$ cat src/rtl/mso_dsp_pkg.sv
// Shared DSP helpers for the MSO acquisition path: sample widths and CIC
// register-growth arithmetic.
package mso_dsp_pkg;

    localparam int ADC_WIDTH     = 12;
    localparam int CAPTURE_WIDTH = 16;

    typedef enum logic {
        STAGE_INTEG = 1'b0,
        STAGE_COMB  = 1'b1
    } stage_kind_e;

    function automatic int clog2(input int value);
        int result;
        result = 0;
        for (int i = 0; i < 31; i++) begin
            if ((1 << i) < value) begin
                result = i + 1;
            end
        end
        return result;
    endfunction

    // Bit growth of an N-stage CIC with ratio R and differential delay M.
    function automatic int cic_width(input int in_width, input int stages,
                                     input int decim, input int diff_delay);
        return in_width + stages * clog2(decim * diff_delay);
    endfunction

endpackage

$ cat src/rtl/mso_cic_decimator_if.sv
// Sample stream between the acquisition front end and the CIC decimator.
interface mso_cic_decimator_if
    import mso_dsp_pkg::*;
#(
    parameter int IN_WIDTH  = ADC_WIDTH,
    parameter int OUT_WIDTH = CAPTURE_WIDTH
);
    logic                 enabled;
    logic [IN_WIDTH-1:0]  data_in;
    logic                 clk_transfer;
    logic [OUT_WIDTH-1:0] data_out;

    modport master (
        output enabled,
        output data_in,
        input  clk_transfer,
        input  data_out
    );

    modport slave (
        input  enabled,
        input  data_in,
        output clk_transfer,
        output data_out
    );
endinterface

$ cat src/rtl/mso_cic_decimator_cic_stage.sv
// One CIC cell: an accumulating integrator, or a comb that subtracts its input
// delayed by DELAY enabled cycles. Both modes share one register array.
module cic_stage
    import mso_dsp_pkg::*;
#(
    parameter int          W     = 16,
    parameter stage_kind_e KIND  = STAGE_INTEG,
    parameter int          DELAY = 1
) (
    input  logic         clk,
    input  logic         rst_n,
    input  logic         en,
    input  logic [W-1:0] din,
    output logic [W-1:0] dout
);
    // Integrator keeps a single accumulator; comb keeps a DELAY-deep history.
    localparam int DEPTH = (KIND == STAGE_COMB) ? DELAY : 1;

    logic [W-1:0] reg_q [DEPTH];
    logic [W-1:0] reg_d [DEPTH];

    always_comb begin
        for (int i = 0; i < DEPTH; i++) begin
            reg_d[i] = reg_q[i];
        end
        if (en) begin
            if (KIND == STAGE_INTEG) begin
                reg_d[0] = reg_q[0] + din;
            end else begin
                reg_d[0] = din;
                for (int i = 1; i < DEPTH; i++) begin
                    reg_d[i] = reg_q[i-1];
                end
            end
        end
    end

    for (genvar gi = 0; gi < DEPTH; gi++) begin : g_reg
        always_ff @(posedge clk or negedge rst_n) begin
            if (!rst_n) begin
                reg_q[gi] <= '0;
            end else begin
                reg_q[gi] <= reg_d[gi];
            end
        end
    end

    assign dout = (KIND == STAGE_INTEG) ? reg_q[0] : din - reg_q[DEPTH-1];

endmodule

$ cat src/rtl/mso_cic_decimator.sv
// CIC decimator: STAGES integrators at the sample rate, STAGES combs at the
// decimated rate, plus the divided clk_transfer that paces capture.
module mso_cic_decimator
    import mso_dsp_pkg::*;
#(
    parameter int IN_WIDTH   = ADC_WIDTH,
    parameter int OUT_WIDTH  = CAPTURE_WIDTH,
    parameter int STAGES     = 2,
    parameter int DECIM      = 4,
    parameter int DIFF_DELAY = 1
) (
    input logic                clk,
    input logic                rst_n,
    mso_cic_decimator_if.slave bus
);
    localparam int W     = cic_width(IN_WIDTH, STAGES, DECIM, DIFF_DELAY);
    localparam int CNT_W = clog2(DECIM);
    localparam logic [CNT_W-1:0] CNT_LAST = CNT_W'(DECIM - 1);
    localparam logic [CNT_W-1:0] CNT_HALF = CNT_W'(DECIM / 2 - 1);

    logic [W-1:0]         integ_w [STAGES+1];
    logic [W-1:0]         comb_w  [STAGES+1];
    logic [OUT_WIDTH-1:0] scaled;
    logic                 tick;

    logic [CNT_W-1:0]     cnt_q, cnt_d;
    logic [OUT_WIDTH-1:0] data_out_q, data_out_d;
    logic                 clk_transfer_q, clk_transfer_d;

    assign integ_w[0] = {{(W - IN_WIDTH){bus.data_in[IN_WIDTH-1]}}, bus.data_in};
    assign comb_w[0]  = integ_w[STAGES];
    assign tick       = bus.enabled && (cnt_q == CNT_LAST);

    for (genvar gi = 0; gi < STAGES; gi++) begin : g_stage
        cic_stage #(.W(W), .KIND(STAGE_INTEG), .DELAY(DIFF_DELAY)) u_integ (
            .clk  (clk),
            .rst_n(rst_n),
            .en   (bus.enabled),
            .din  (integ_w[gi]),
            .dout (integ_w[gi+1])
        );
        cic_stage #(.W(W), .KIND(STAGE_COMB), .DELAY(DIFF_DELAY)) u_comb (
            .clk  (clk),
            .rst_n(rst_n),
            .en   (tick),
            .din  (comb_w[gi]),
            .dout (comb_w[gi+1])
        );
    end

    // Keep the top OUT_WIDTH bits; narrower internal paths are sign-extended.
    if (W >= OUT_WIDTH) begin : g_trunc
        assign scaled = comb_w[STAGES][W-1 -: OUT_WIDTH];
    end else begin : g_extend
        assign scaled = {{(OUT_WIDTH - W){comb_w[STAGES][W-1]}}, comb_w[STAGES]};
    end

    always_comb begin
        cnt_d          = cnt_q;
        data_out_d     = data_out_q;
        clk_transfer_d = clk_transfer_q;
        if (tick) begin
            cnt_d          = '0;
            data_out_d     = scaled;
            clk_transfer_d = 1'b1;
        end else if (bus.enabled) begin
            cnt_d = cnt_q + 1'b1;
            if (cnt_q == CNT_HALF) begin
                clk_transfer_d = 1'b0;
            end
        end
    end

    always_ff @(posedge clk or negedge rst_n) begin
        if (!rst_n) begin
            cnt_q          <= '0;
            data_out_q     <= '0;
            clk_transfer_q <= 1'b0;
        end else begin
            cnt_q          <= cnt_d;
            data_out_q     <= data_out_d;
            clk_transfer_q <= clk_transfer_d;
        end
    end

    assign bus.data_out     = data_out_q;
    assign bus.clk_transfer = clk_transfer_q;

endmodule

$ cat src/flat_wrapper.sv
// flat-port wrapper written by rule: the top's interface ports become plain ports
module mso_cic_decimator_flat import mso_dsp_pkg::*;
#(
    parameter int IN_WIDTH   = ADC_WIDTH,
    parameter int OUT_WIDTH  = CAPTURE_WIDTH,
    parameter int STAGES     = 2,
    parameter int DECIM      = 4,
    parameter int DIFF_DELAY = 1
)
  (clk, rst_n, bus_enabled, bus_data_in, bus_clk_transfer, bus_data_out);
  mso_cic_decimator_if #(.IN_WIDTH(IN_WIDTH), .OUT_WIDTH(OUT_WIDTH)) bus_i ();
  input logic clk;
  input logic rst_n;
  input wire logic [$bits(bus_i.enabled)-1:0] bus_enabled;
  input wire logic [$bits(bus_i.data_in)-1:0] bus_data_in;
  output wire logic [$bits(bus_i.clk_transfer)-1:0] bus_clk_transfer;
  output wire logic [$bits(bus_i.data_out)-1:0] bus_data_out;
  assign bus_i.enabled = bus_enabled;
  assign bus_i.data_in = bus_data_in;
  assign bus_clk_transfer = bus_i.clk_transfer;
  assign bus_data_out = bus_i.data_out;
  mso_cic_decimator #(.IN_WIDTH(IN_WIDTH), .OUT_WIDTH(OUT_WIDTH), .STAGES(STAGES), .DECIM(DECIM), .DIFF_DELAY(DIFF_DELAY)) u_core (.clk(clk), .rst_n(rst_n), .bus(bus_i));
endmodule
$ cat config.mk
export PLATFORM = asap7
export DESIGN_NAME = mso_cic_decimator_flat
export DESIGN_NICKNAME = d
export VERILOG_FILES = /design/src/rtl/mso_dsp_pkg.sv /design/src/rtl/mso_cic_decimator_if.sv /design/src/rtl/mso_cic_decimator_cic_stage.sv /design/src/rtl/mso_cic_decimator.sv /design/src/flat_wrapper.sv
export SDC_FILE = /design/constraint.sdc
export NUM_CORES = 1
export LEC_CHECK = 0
export BUFFER_PORTS_ARGS = -buffer_cell BUFx2_ASAP7_75t_R
export CORE_MARGIN = 2
export CORE_UTILIZATION = 55
export CORNER = BC
export CTS_CLUSTER_SIZE = 10
export DETAILED_ROUTE_END_ITERATION = 8
export GPL_TIMING_DRIVEN = 1
export PLACE_DENSITY = 0.74
export SYNTH_ARGS = -nofsm -noshare
export SYNTH_HDL_FRONTEND = slang
export SYNTH_SLANG_ARGS = --single-unit
$ cat constraint.sdc
# times in ps, capacitances in fF
create_clock -name clk -period 560 [get_ports clk]
set_clock_uncertainty 5 [all_clocks]
set_input_delay 0 -clock clk [delete_from_list [all_inputs] [get_ports clk]]
set_output_delay 0 -clock clk [all_outputs]
set_load 1 [all_outputs]
# Yosys cells after proc, flatten, opt, wreduce, memory -nomap -nowiden
# Cells that the tools add are included.
# classes
reduce_logical	4
n_eq_ne	2
addsub	5
muxes	5
# op_table
operator	count
16-bit adder	2
16-bit subtractor	2
2-bit two-way mux	2
2-bit nonzero test	2
1-bit two-way mux	3
2-bit by 1-bit adder with 2-bit output, second input constant	1
2-bit by 1-bit equality test with 1-bit output, second input constant	1
2-bit equality test, second input constant	1
2-bit AND reduction	1
1-bit logical AND	1
# totals
output_inout_bits	17
reg_bits	83

# Depth between registers and ports, before layout
# Gate-level depths: netlist of run 1.
# logic_depth
ltp_word	4
mapped_depth	20

# Cells and area by module
# Synthesis of run 1 repeated with hierarchy kept, for this count alone.
# unflattened
hier_cells	872
hier_area_um2	118.492
# modules_own_cells
module	cells_per_inst	area_per_inst_um2	seq_area_each_um2	instances
cic_stage at u_core.g_stage[0].u_comb ...	195	27.206	6.065	2
cic_stage at u_core.g_stage[0].u_integ ...	198	25.544	6.065	2
mso_cic_decimator	86	12.991	7.203	1

# Worst setup path after synthesis of run 1
# OpenSTA, ideal clock, no wires.
# synth_path
path_type	flip-flop to flip-flop
start	register u_core.g_stage[0].u_comb.reg_q[0] (netlist name)
end	register u_core.data_out_q[15] (netlist: u_core.bus.data_out[15])
required_time_ps	540.3
synth_period_minus_slack_ps	472.1
stages_incl_launch_ff	21
arrival_time_ps	452.5
setup_time_ps	14.7
path_slack_ps	87.9
path_cell_list	DFFASRHQNx1 -> INVx1 -> AND2x2 -> FAx1 -> AO22x1 -> OA211x2 -> BUFx6f -> OA21x2 -> OA21x2 -> OR2x2 -> MAJx2 -> MAJx2 -> FAx1 -> INVx1 -> AND2x2 -> OR3x1 -> AO21x1 -> OA211x2 -> AO33x2 -> XNOR2x1 -> OA21x2
# synth_between
elab_chain_len	2
# synth_rtl
item	line	text
from (decl)	mso_cic_decimator_cic_stage.sv:19	logic [W-1:0] reg_q [DEPTH];
from (signal, indexed assignment)	mso_cic_decimator_cic_stage.sv:43	reg_q[gi] <= reg_d[gi];
16-bit subtractor (2 in a row)	mso_cic_decimator_cic_stage.sv:48	assign dout = (KIND == STAGE_INTEG) ? reg_q[0] : din - reg_q[DEPTH-1];
to (signal assigned)	mso_cic_decimator.sv:81	data_out_q <= data_out_d;
to (decl)	mso_cic_decimator.sv:27	logic [OUT_WIDTH-1:0] data_out_q, data_out_d;
# No other way between the ends.
# A chain may end at the register's enable or synchronous reset.

# Final worst setup path of run 1
# Ends and elaborated chain as after synthesis.

==> results.toml, run 1 <==
[finish]
syn2layout_area_growth_pct = 8.300
nNetsFinal = 882
diodes = 0
layout_commonest_cell = "INVx1"
nFillCells = 952
mostFrequentLayoutCells = "INVx1 (88), DFFASRHQNx1 (83), TIEHIx1 (83), AND2x2 (75), XNOR2x2 (73)"
final_layout_size_suffix_gt1_share_pct = 45.37

[worst_setup_path]
cp-start-kind = "flop"
critPathMaxFanout = 6
cpMostUsedCell = "OA21x2"
cp_slowest_cell = "DFFASRHQNx1"
crit_type = "reg -> reg"
cp_data_required_time_ps = 590
crit_chain = "INVx1 -> AND2x2 -> FAx1 -> AO22x1 -> OA211x2 -> OA21x2 -> OA21x2 -> OR2x2 -> MAJx2 -> MAJx2 -> FAx1 -> INVx1 -> AND2x2 -> OR3x1 -> AO21x1 -> OA211x2 -> AO33x2 -> XNOR2x1 -> OA21x2"
critPathArrivalTime_ps = 522
end_kind = "flop"
slowest_delay_ps = 51
rrSetupSlack_ps = 69

[floorplanning]
ios = 32
die_area_um2 = 310.1
die-height_um = 17.61
num_rows = 49
die_w_um = 17.61
placeableCoreArea_um2 = 179.3
start_util_pct = 56.82

[drt]
drt_first_iter_violations = 244
routedWlPerCell_um = 1.612
vias_per_cell = 6.812
routed_wl_mm = 1.551
vias = 6553
first_pass_iters = 4
drc = 0
postRouteAntennaNets = 0

[clocking]
cts_hold_buffers = 20
postCtsSetupBuffers = 0
cts_resized = 0
htreeDepth = 3
cts_made_buffers = 9
root_buffer = "BUFx4"
clkSlewWorstSetupHoldPaths_ps = 24
worstSkewPairLatency_ps = 50
numClockSinks = 83
clockBufferDepth = 2
cts_tree = "done"

[logic_synthesis]
syn_avg_cell_area_um2 = 0.1349
synthCells = 755
seq_area_frac_synth_pct = 30.88
synth_cell_type_count = 46
synth_area_um2 = 101.9
synthFlopType = "DFFASRHQNx1"
async_flop_share_pct = 100.0
ys_ff_latch = 83
yosysWarnings = 1

[timing]
fin_setup_tns_ps = 0
fin_crit_ps = 491.5
period_share_pct = 87.76
rsz0062_at_grt = "false"
slew_headroom_pct = 57.67
hold_violations = 0
slew_viol_final = 0
worstMarginPinSlew_ps = 135.5
setup_violations = 0
fmax_ghz = 2.035

[outcome]
status = "finished, final reports clean"

[global_routing]
track_usage_pct = 6.274
grt_overflow_total = 0
grt_pass1_wl_mm = 2.668
grt_max_degree = 51
grt_pass1_vias = 6162

[min_path]
hold_path.class = "in -> reg"

[placed_design]
hpwl_mm = 1.178
numPortBuffers = 31
place_congestion = 0.5432

[flow_run]
cap_violations = 0
==> layout make-up <==
| class | instances | area (um^2) | share of cell area [%] |
|---|---|---|---|
| Tie cell | 83 | 3.630 | 3.290 |
| Clock buffer | 9 | 0.9185 | 0.8325 |
| Multi-Input combinational cell | 540 | 63.06 | 57.15 |
| Tap cell | 98 | 2.858 | 2.590 |
| Sequential cell | 83 | 31.46 | 28.51 |
| Clock inverter | 7 | 0.6124 | 0.5550 |
| Inverter | 89 | 3.907 | 3.541 |
| Timing Repair Buffer | 53 | 3.893 | 3.528 |
==> per-stage QoR <==
| stage | setup WS [ps] | utilization [%] | instance area (um^2) | instances | hold slack [ps] |
|---|---|---|---|---|---|
| floorplan | 87.86 | - | 105.5 | 837 | -21.90 |
| global placement | 82.41 | 59.87 | 107.4 | 926 | 18.07 |
| detailed placement | 74.62 | 59.87 | 107.4 | 926 | 18.80 |
| CTS | 69.89 | 61.53 | 110.3 | 962 | 1.763 |
| global route | 54.73 | 61.53 | 110.3 | 962 | 1.951 |
| finish | 68.52 | 61.53 | 110.3 | 962 | 2.752 |
==> Yosys cell counts, types with 2 or more instances <==
cell         count  area, um^2
NOR2x1          19       1.662
OR5x1            4      0.4666
AND3x1          21       1.837
AND2x2          75       6.561
AOI221x1         2      0.4082
OR2x2           33       2.887
XNOR2x2         73       11.71
NAND3x1          3      0.4811
AO21x1          33       2.887
FAx1             8       1.633
OA211x2         20       2.333
BUFx6f           4      0.5832
OR3x1           14       1.225
OAI21x1         10       1.166
BUFx3            2      0.1750
AND5x1           3      0.3499
OA22x2           3      0.4374
AO31x2           3      0.6998
OA221x2          2      0.4666
INVx1           88       3.849
AO221x1          9       1.312
NAND2x1         46       4.024
XOR2x2          17       2.726
OR4x1            6      0.6124
AND4x1           7      0.7144
AOI211x1         5      0.8748
OA31x2           6       1.312
DFFASRHQNx1     83       31.46
OA222x2          3      0.5249
AOI21x1          7      0.8165
AO22x1          10       1.312
XNOR2x1          5      0.8748
OA21x2          51       5.205
BUFx2           35       2.552
AO32x1           3      0.3499
MAJx2           32       4.199
==> sequential cells by signal, summed over array words and instances, names as in the netlist <==
name                         count
u_core.g_stage.u_integ.dout     32
u_core.cnt_q                     2
u_core.bus.data_out             16
u_core.bus.clk_transfer          1
u_core.g_stage.u_comb.reg_q     32
==> layer usage <==
layer | routed length [um] | track usage, % | vias to the layer above | share of wire (%)
M7 | 0 | 0 | - | 0
M6 | 0 | 0 | 0 | 0
M5 | 26 | 1.655 | 0 | 1.7
M2 | 645 | 14.60 | 3658 | 42
M1 | - | - | 2626 | -
M3 | 775 | 12.91 | 251 | 50
M4 | 104 | 1.250 | 18 | 6.7
==> critical path: cells and delay by family (launching register included) <==
kind,cells,cell delay (ps)
buf+inv,2,35
flops,1,51
simple gates,4,77
compound gates,8,190
fa+ha+maj,4,107
xor+xnor,1,9
==> kinds of logic (layout without fill, tap and decap cells) <==
family / Yosys count / count (layout) / share of synthesized area (%)
compound gates: 172 / 172 / 20.42
xor+xnor: 95 / 95 / 15.03
fa+ha+maj: 40 / 40 / 5.724
buf+inv: 131 / 158 / 7.184
flops: 83 / 83 / 30.88
other cells: 1 / 83 / 0.04293
simple gates: 233 / 233 / 20.72
==> worst paths after layout <==
kind / from / end / depth (start not counted)
setup / recovery: u_core.g_stage[0].u_comb.reg_q[0] / u_core.bus.data_out[15] / 19
hold / removal: bus_data_in[3] / u_core.g_stage[0].u_integ.dout[3] / 5
setup reg to reg: u_core.g_stage[0].u_comb.reg_q[0] / u_core.bus.data_out[15] / 19
hold reg to reg: u_core.bus.clk_transfer / u_core.bus.clk_transfer / 1
max in group asynchronous: rst_n / u_core.g_stage[1].u_comb.reg_q[2] / 5
min in group asynchronous: rst_n / u_core.g_stage[0].u_integ.dout[15] / 5
Power of run 1 is not shown: default switching activity piles up to over one toggle a cycle in this logic, so the estimate is an artifact.
==> run 2: changes to the inputs <==
--- a/config.mk
+++ b/config.mk
@@ -15,4 +15,6 @@
 export PLACE_DENSITY = 0.74
 export SYNTH_ARGS = -nofsm -noshare
 export SYNTH_HDL_FRONTEND = slang
+export SYNTH_HIERARCHICAL = 1
+export SYNTH_MINIMUM_KEEP_SIZE = 0
 export SYNTH_SLANG_ARGS = --single-unit
==> results.toml, run 2 <==
[drt]
routed-wl-m3_mm = 1.027
first_pass_iters = 4
routedWlPerCell_um = 1.888
vias = 8018
drt-m2-wl_um = 879
drt_first_iter_violations = 228
drc = 0
postRouteAntennaNets = 0
routed_wl_mm = 2.067
m4_length_um = 124
routed.top_layer = "M5"
vias_per_cell = 7.322

[logic_synthesis]
synth_cell_type_count = 48
synthCells = 872
async_flop_share_pct = 100.0
synth_top_area_share_pct = 26.55
syn_avg_cell_area_um2 = 0.1359
synth_top_cells_by_count = "DFFASRHQNx1 (83), XNOR2x2 (71), INVx1 (66)"
seq_area_frac_synth_pct = 26.55
yosysWarnings = 37
ys_ff_latch = 83
synthFlopType = "DFFASRHQNx1"
synth.area.top_cells = "DFFASRHQNx1 (27%), XNOR2x2 (9.6%), NOR2x1 (4.7%)"
synth.largest_area_cell = "DFFASRHQNx1"
yosysMostFrequentCell = "DFFASRHQNx1"
synth_area_um2 = 118.5

[floorplanning]
die-height_um = 18.68
ios = 32
die_area_um2 = 348.8
start_util_pct = 56.79
num_rows = 53
placeableCoreArea_um2 = 208.6
die_w_um = 18.68

[finish]
nNetsFinal = 1003
diodes = 0
final_layout_size_suffix_gt1_share_pct = 39.43
mostFrequentLayoutCells = "DFFASRHQNx1 (83), TIEHIx1 (83), XNOR2x2 (71), INVx1 (66), NOR2x1 (63)"
syn2layout_area_growth_pct = 7.703

[placed_design]
numPortBuffers = 31
hpwl_mm = 1.560
place_congestion = 0.5695

[timing]
slew_headroom_pct = 29.22
setup_violations = 0
hold_violations = 0
period_share_pct = 73.45
hold_ws_ps = 1.761
fin_setup_tns_ps = 0
worstMarginPinSlew_ps = 226.5
slew_viol_final = 0
fmax_ghz = 2.431
rsz0062_at_grt = "false"
fin_crit_ps = 411.3

[min_path]
hold_path.class = "in -> async"

[clocking]
clockBufferDepth = 2
numClockSinks = 83
cts_tree = "done"
postCtsSetupBuffers = 0
root_buffer = "BUFx4"
clkSlewWorstSetupHoldPaths_ps = 23
htreeDepth = 3
worstSkewPairLatency_ps = 51
cts_made_buffers = 9
cts_hold_buffers = 25
cts_resized = 0

[worst_setup_path]
cp_data_required_time_ps = 601
critPathArrivalTime_ps = 453
end_kind = "flop"
critPathMaxFanout = 7
crit_type = "reg -> reg"
cp-start-kind = "flop"

[global_routing]
grt_max_degree = 62
grt_overflow_total = 0
grt_pass1_vias = 7109
grt_pass1_wl_mm = 3.422
track_usage_pct = 7.290

[outcome]
status = "finished, final reports clean"

[flow_run]
cap_violations = 0
[run 2: cell count changes after synthesis, sizes merged, moves of 8 or more]
| cell | delta |
|---|---|
| NOR2 | +44 |
| AO21 | +23 |
| XNOR2 | +23 |
| OR4 | +22 |
| AND2 | -20 |
| OA21 | -20 |
| OR2 | -19 |
| NAND2 | +18 |
| AND4 | +17 |
| OA211 | +14 |
| XOR2 | +11 |
| AO211 | +10 |
| AO221 | -10 |
| MAJ | -8 |
[run 2: cell families (layout without fill, tap and decap cells)]
logic type	Yosys count	in the layout	share of synthesized area, %
buffers and inverters	121	160	6.374
other	5	83	0.1846
AO/OA/AOI/OAI	212	212	22.31
AND/OR/NAND/NOR	294	294	23.40
flip-flops	83	83	26.55
adder cells (fa/ha/maj)	28	28	3.347
XOR/XNOR	129	129	17.83
[run 2: cell type report]
type                    instances  area (um^2)
clock inverters                 4       0.3791
inverters                      86        4.126
fillers                      1157        81.02
repair buffers                 58        4.257
flip-flops and latches         83        31.46
multi-input cells             663        79.27
tie cells                      83        3.630
well taps                     106        3.091
clock buffers                  12        1.400
[run 2: path summary, 6_finish.rpt]
path | start | end | slack, ps | cells past startpoint
worst max-delay path | u_core/g_stage[1].u_integ/dout[1] | u_core/bus.data_out[13] | 149 | 15
worst min-delay path | rst_n | u_core/g_stage[0].u_integ/dout[5] | 2 | 5
worst max register to register | u_core/g_stage[1].u_integ/dout[1] | u_core/bus.data_out[13] | 149 | 15
worst min register to register | u_core/g_stage[1].u_integ/dout[15] | u_core/g_stage[1].u_integ/dout[15] | 35 | 1
max in group asynchronous | rst_n | u_core/g_stage[1].u_comb/reg_q[11] | 502 | 5
min in group clk | bus_data_in[4] | u_core/g_stage[0].u_integ/dout[4] | 4 | 5
[run 2: through the flow]
stage	utilization [%]	setup slack, ps	cells	area, um^2
4_1_cts	61.17	150.2	1095	127.6
3_5_place_dp	59.44	153.1	1054	124.0
3_3_place_gp	59.44	157.5	1054	124.0
6_report	61.17	148.7	1095	127.6
2_1_floorplan	-	172.9	950	121.9
5_1_grt	61.17	136.8	1095	127.6
[run 2: metal layers]
metal	track usage, %	up-vias
M7	0	-
M6	0	0
M5	1.622	0
M4	1.183	33
M3	14.64	330
M2	17.96	4550
M1	-	3105
[run 2: critical path, cell delays in order (launching register included)]
cell,delay [ps]
DFFASRHQNx1,47
INVx1,27
INVx1,16
FAx1,23
AO21x1,22
AO211x2,27
AO31x2,16
AND5x1,30
OR5x1,26
XOR2x2,38
AND4x2,33
OAI21x1,9
OA211x2,27
XNOR2x2,18
OR4x1,26
OA21x2,14
Power of run 2 is left out for the same reason.
==> run 3: changes to the inputs <==
--- a/config.mk
+++ b/config.mk
@@ -5,6 +5,7 @@
 export SDC_FILE = /design/constraint.sdc
 export NUM_CORES = 1
 export LEC_CHECK = 0
+export ABC_AREA = 1
 export BUFFER_PORTS_ARGS = -buffer_cell BUFx2_ASAP7_75t_R
 export CORE_MARGIN = 2
 export CORE_UTILIZATION = 55
@@ -12,7 +13,7 @@
 export CTS_CLUSTER_SIZE = 10
 export DETAILED_ROUTE_END_ITERATION = 8
 export GPL_TIMING_DRIVEN = 1
-export PLACE_DENSITY = 0.74
+export PLACE_DENSITY = 0.77
 export SYNTH_ARGS = -nofsm -noshare
 export SYNTH_HDL_FRONTEND = slang
 export SYNTH_HIERARCHICAL = 1
==> constraint.sdc (replaced) <==
# times in ps, capacitances in fF
create_clock -name clk -period 350 [get_ports clk]
set_clock_uncertainty 5 [all_clocks]
set_input_delay 0 -clock clk [delete_from_list [all_inputs] [get_ports clk]]
set_output_delay 0 -clock clk [all_outputs]
set_load 1 [all_outputs]
==> results.toml, run 3 <==
[timing]
slew_viol_final = 0
worstMarginPinSlew_ps = 240.9
period_share_pct = 97.34
fmax_ghz = 2.935
setup_violations = 0
slew_headroom_pct = 24.73
hold_violations = 0
fin_setup_tns_ps = 0
fin_crit_ps = 340.7

[logic_synthesis]
synthCells = 1112
yosysWarnings = 37
synth.area.top_cells = "DFFASRHQNx1 (23%), NOR2x1 (12%), NAND2x1 (10%)"
synth.largest_area_cell = "DFFASRHQNx1"
synthFlopType = "DFFASRHQNx1"
synthAdderAreaFrac_pct = 0.5905
seq_area_frac_synth_pct = 22.76
ys_ff_latch = 83
synth-xor-area-share_pct = 15.21
synth_cell_type_count = 32
synth_comb_area_leader = "simple AND/OR/NAND/NOR gates"
synth_top_area_share_pct = 22.76
async_flop_share_pct = 100.0
synth_compound_area_share_pct = 19.87
syn_avg_cell_area_um2 = 0.1243
yosysMostFrequentCell = "NOR2x1"
synth_top_cells_by_count = "NOR2x1 (182), NAND2x1 (161), INVx1 (119)"
yosys.area_share.simple_pct = 32.80
synth_area_um2 = 138.3

[placed_design]
place_congestion = 0.5445
placed_area_um2 = 145.5
hpwl_mm = 1.899
numPortBuffers = 31

[global_routing]
grt_pass1_vias = 8515
grt_overflow_total = 0
grt_pass1_wl_mm = 3.891
track_usage_pct = 7.386
grt_max_degree = 72

[drt]
routedWlPerCell_um = 1.674
vias = 8807
first_pass_iters = 4
vias_per_cell = 6.391
routed_wl_mm = 2.307
drc = 0
drt_first_iter_violations = 125
postRouteAntennaNets = 0

[worst_setup_path]
r2r-start = "u_core/g_stage[1].u_integ/dout[4]"
crit_type = "reg -> reg"
critPathArrivalTime_ps = 372
cp_data_required_time_ps = 381
critPathMaxFanout = 8
end_kind = "flop"
crit_path_start = "u_core/g_stage[1].u_integ/dout[4]"
cp-start-kind = "flop"

[floorplanning]
placeableCoreArea_um2 = 246.9
die_area_um2 = 394.2
start_util_pct = 55.99
die-height_um = 19.86
num_rows = 58
ios = 32
die_w_um = 19.86

[clocking]
clkSlewWorstSetupHoldPaths_ps = 20
root_buffer = "BUFx4"
worstSkewPairLatency_ps = 50
numClockSinks = 83
htreeDepth = 3
clockBufferDepth = 2
cts_tree = "done"
cts_made_buffers = 9

[finish]
diodes = 0
layout_commonest_cell = "NOR2x1"
mostFrequentLayoutCells = "NOR2x1 (182), NAND2x1 (161), INVx1 (118), OAI21x1 (92)"
syn2layout_area_growth_pct = 8.531
final_util_pct = 60.77
nNetsFinal = 1276
fin_area_um2 = 150.1
final_layout_size_suffix_gt1_share_pct = 27.34

[min_path]
hold_start = "bus_data_in[3]"
hold_path.class = "in -> reg"

[flow_run]
cap_violations = 0

[outcome]
status = "finished, final reports clean"
[run 3: cell count changes in the layout (fill, tap and decap cells not counted), sizes merged, moves of 61 or more]
cell | previous run | this run
NAND2 | 64 | 206
NOR2 | 63 | 195
XOR2 | 28 | 89
OAI21 | 14 | 92
INV | 90 | 155
[run 3: metal layers]
layer	GRT usage, %	up-vias	wire (um)
M1	-	3616	-
M2	15.92	4905	852
M3	17.04	259	1287
M4	1.221	27	128
M5	1.214	0	39
M6	0	0	0
M7	0	-	0
[run 3: critical path: stages (launching register included)]
cell and delay [ps]:
DFFASRHQNx1 55, INVx3 19, XOR2x2 34, NAND2x1 11, NAND2x1 13, OAI21x1 13
OAI21x1 11, XOR2x2 32, XOR2x2 30, NAND2x2 17, NOR2x2 13, NAND2x2 13
INVx2 6, NAND2x1 9, NAND3x1 12, NAND2x2 9, NAND3x1 10, NAND2x2 12
[run 3: cell type report]
class	count	area, um^2
tie cells	83	3.630
fillers	1301	96.87
repair buffers	100	7.975
clock inverters	4	0.3645
inverters	151	7.130
clock buffers	12	1.458
well taps	116	3.383
multi-input cells	829	94.65
flip-flops and latches	83	31.46
[run 3: final timing paths]
kind	endpoint	slack, ps	cells after the start
hold / removal	u_core/g_stage[0].u_integ/dout[3]	4	5
setup / recovery	u_core/bus.data_out[13]	9	17
min in group asynchronous	u_core/g_stage[0].u_comb/reg_q[6]	11	7
hold reg to reg	u_core/bus.data_out[6]	40	3
setup reg to reg	u_core/bus.data_out[13]	9	17
max in group asynchronous	u_core/g_stage[0].u_integ/dout[15]	211	8
[run 3: kinds of logic after synthesis]
kind of cell | after synthesis
compound gates | 250
flops | 83
other cells | 5
simple gates | 445
xor+xnor | 130
buf+inv | 195
fa+ha+maj | 4
[run 3: what timing repair did]
| action | in CTS | in global routing |
|---|---|---|
| endpoints found under the setup margin | 0 | 5 |
| hold endpoints to repair | 109 | 0 |
| hold buffers | 30 | 0 |
| setup buffers | 0 | 6 |
| gates resized for setup | 0 | 1 |
[run 3: stage by stage]
stage | std cells | setup slack, ps | hold WS (ps)
finish | 1378 | 9.312 | 3.508
global placement | 1326 | 14.66 | 21.77
floorplan | 1190 | 6.198 | -21.90
detailed placement | 1326 | 9.965 | 17.38
global route | 1378 | -0.7460 | 1.983
CTS | 1372 | 7.006 | 0.9486
Power of run 3 is left out for the same reason.
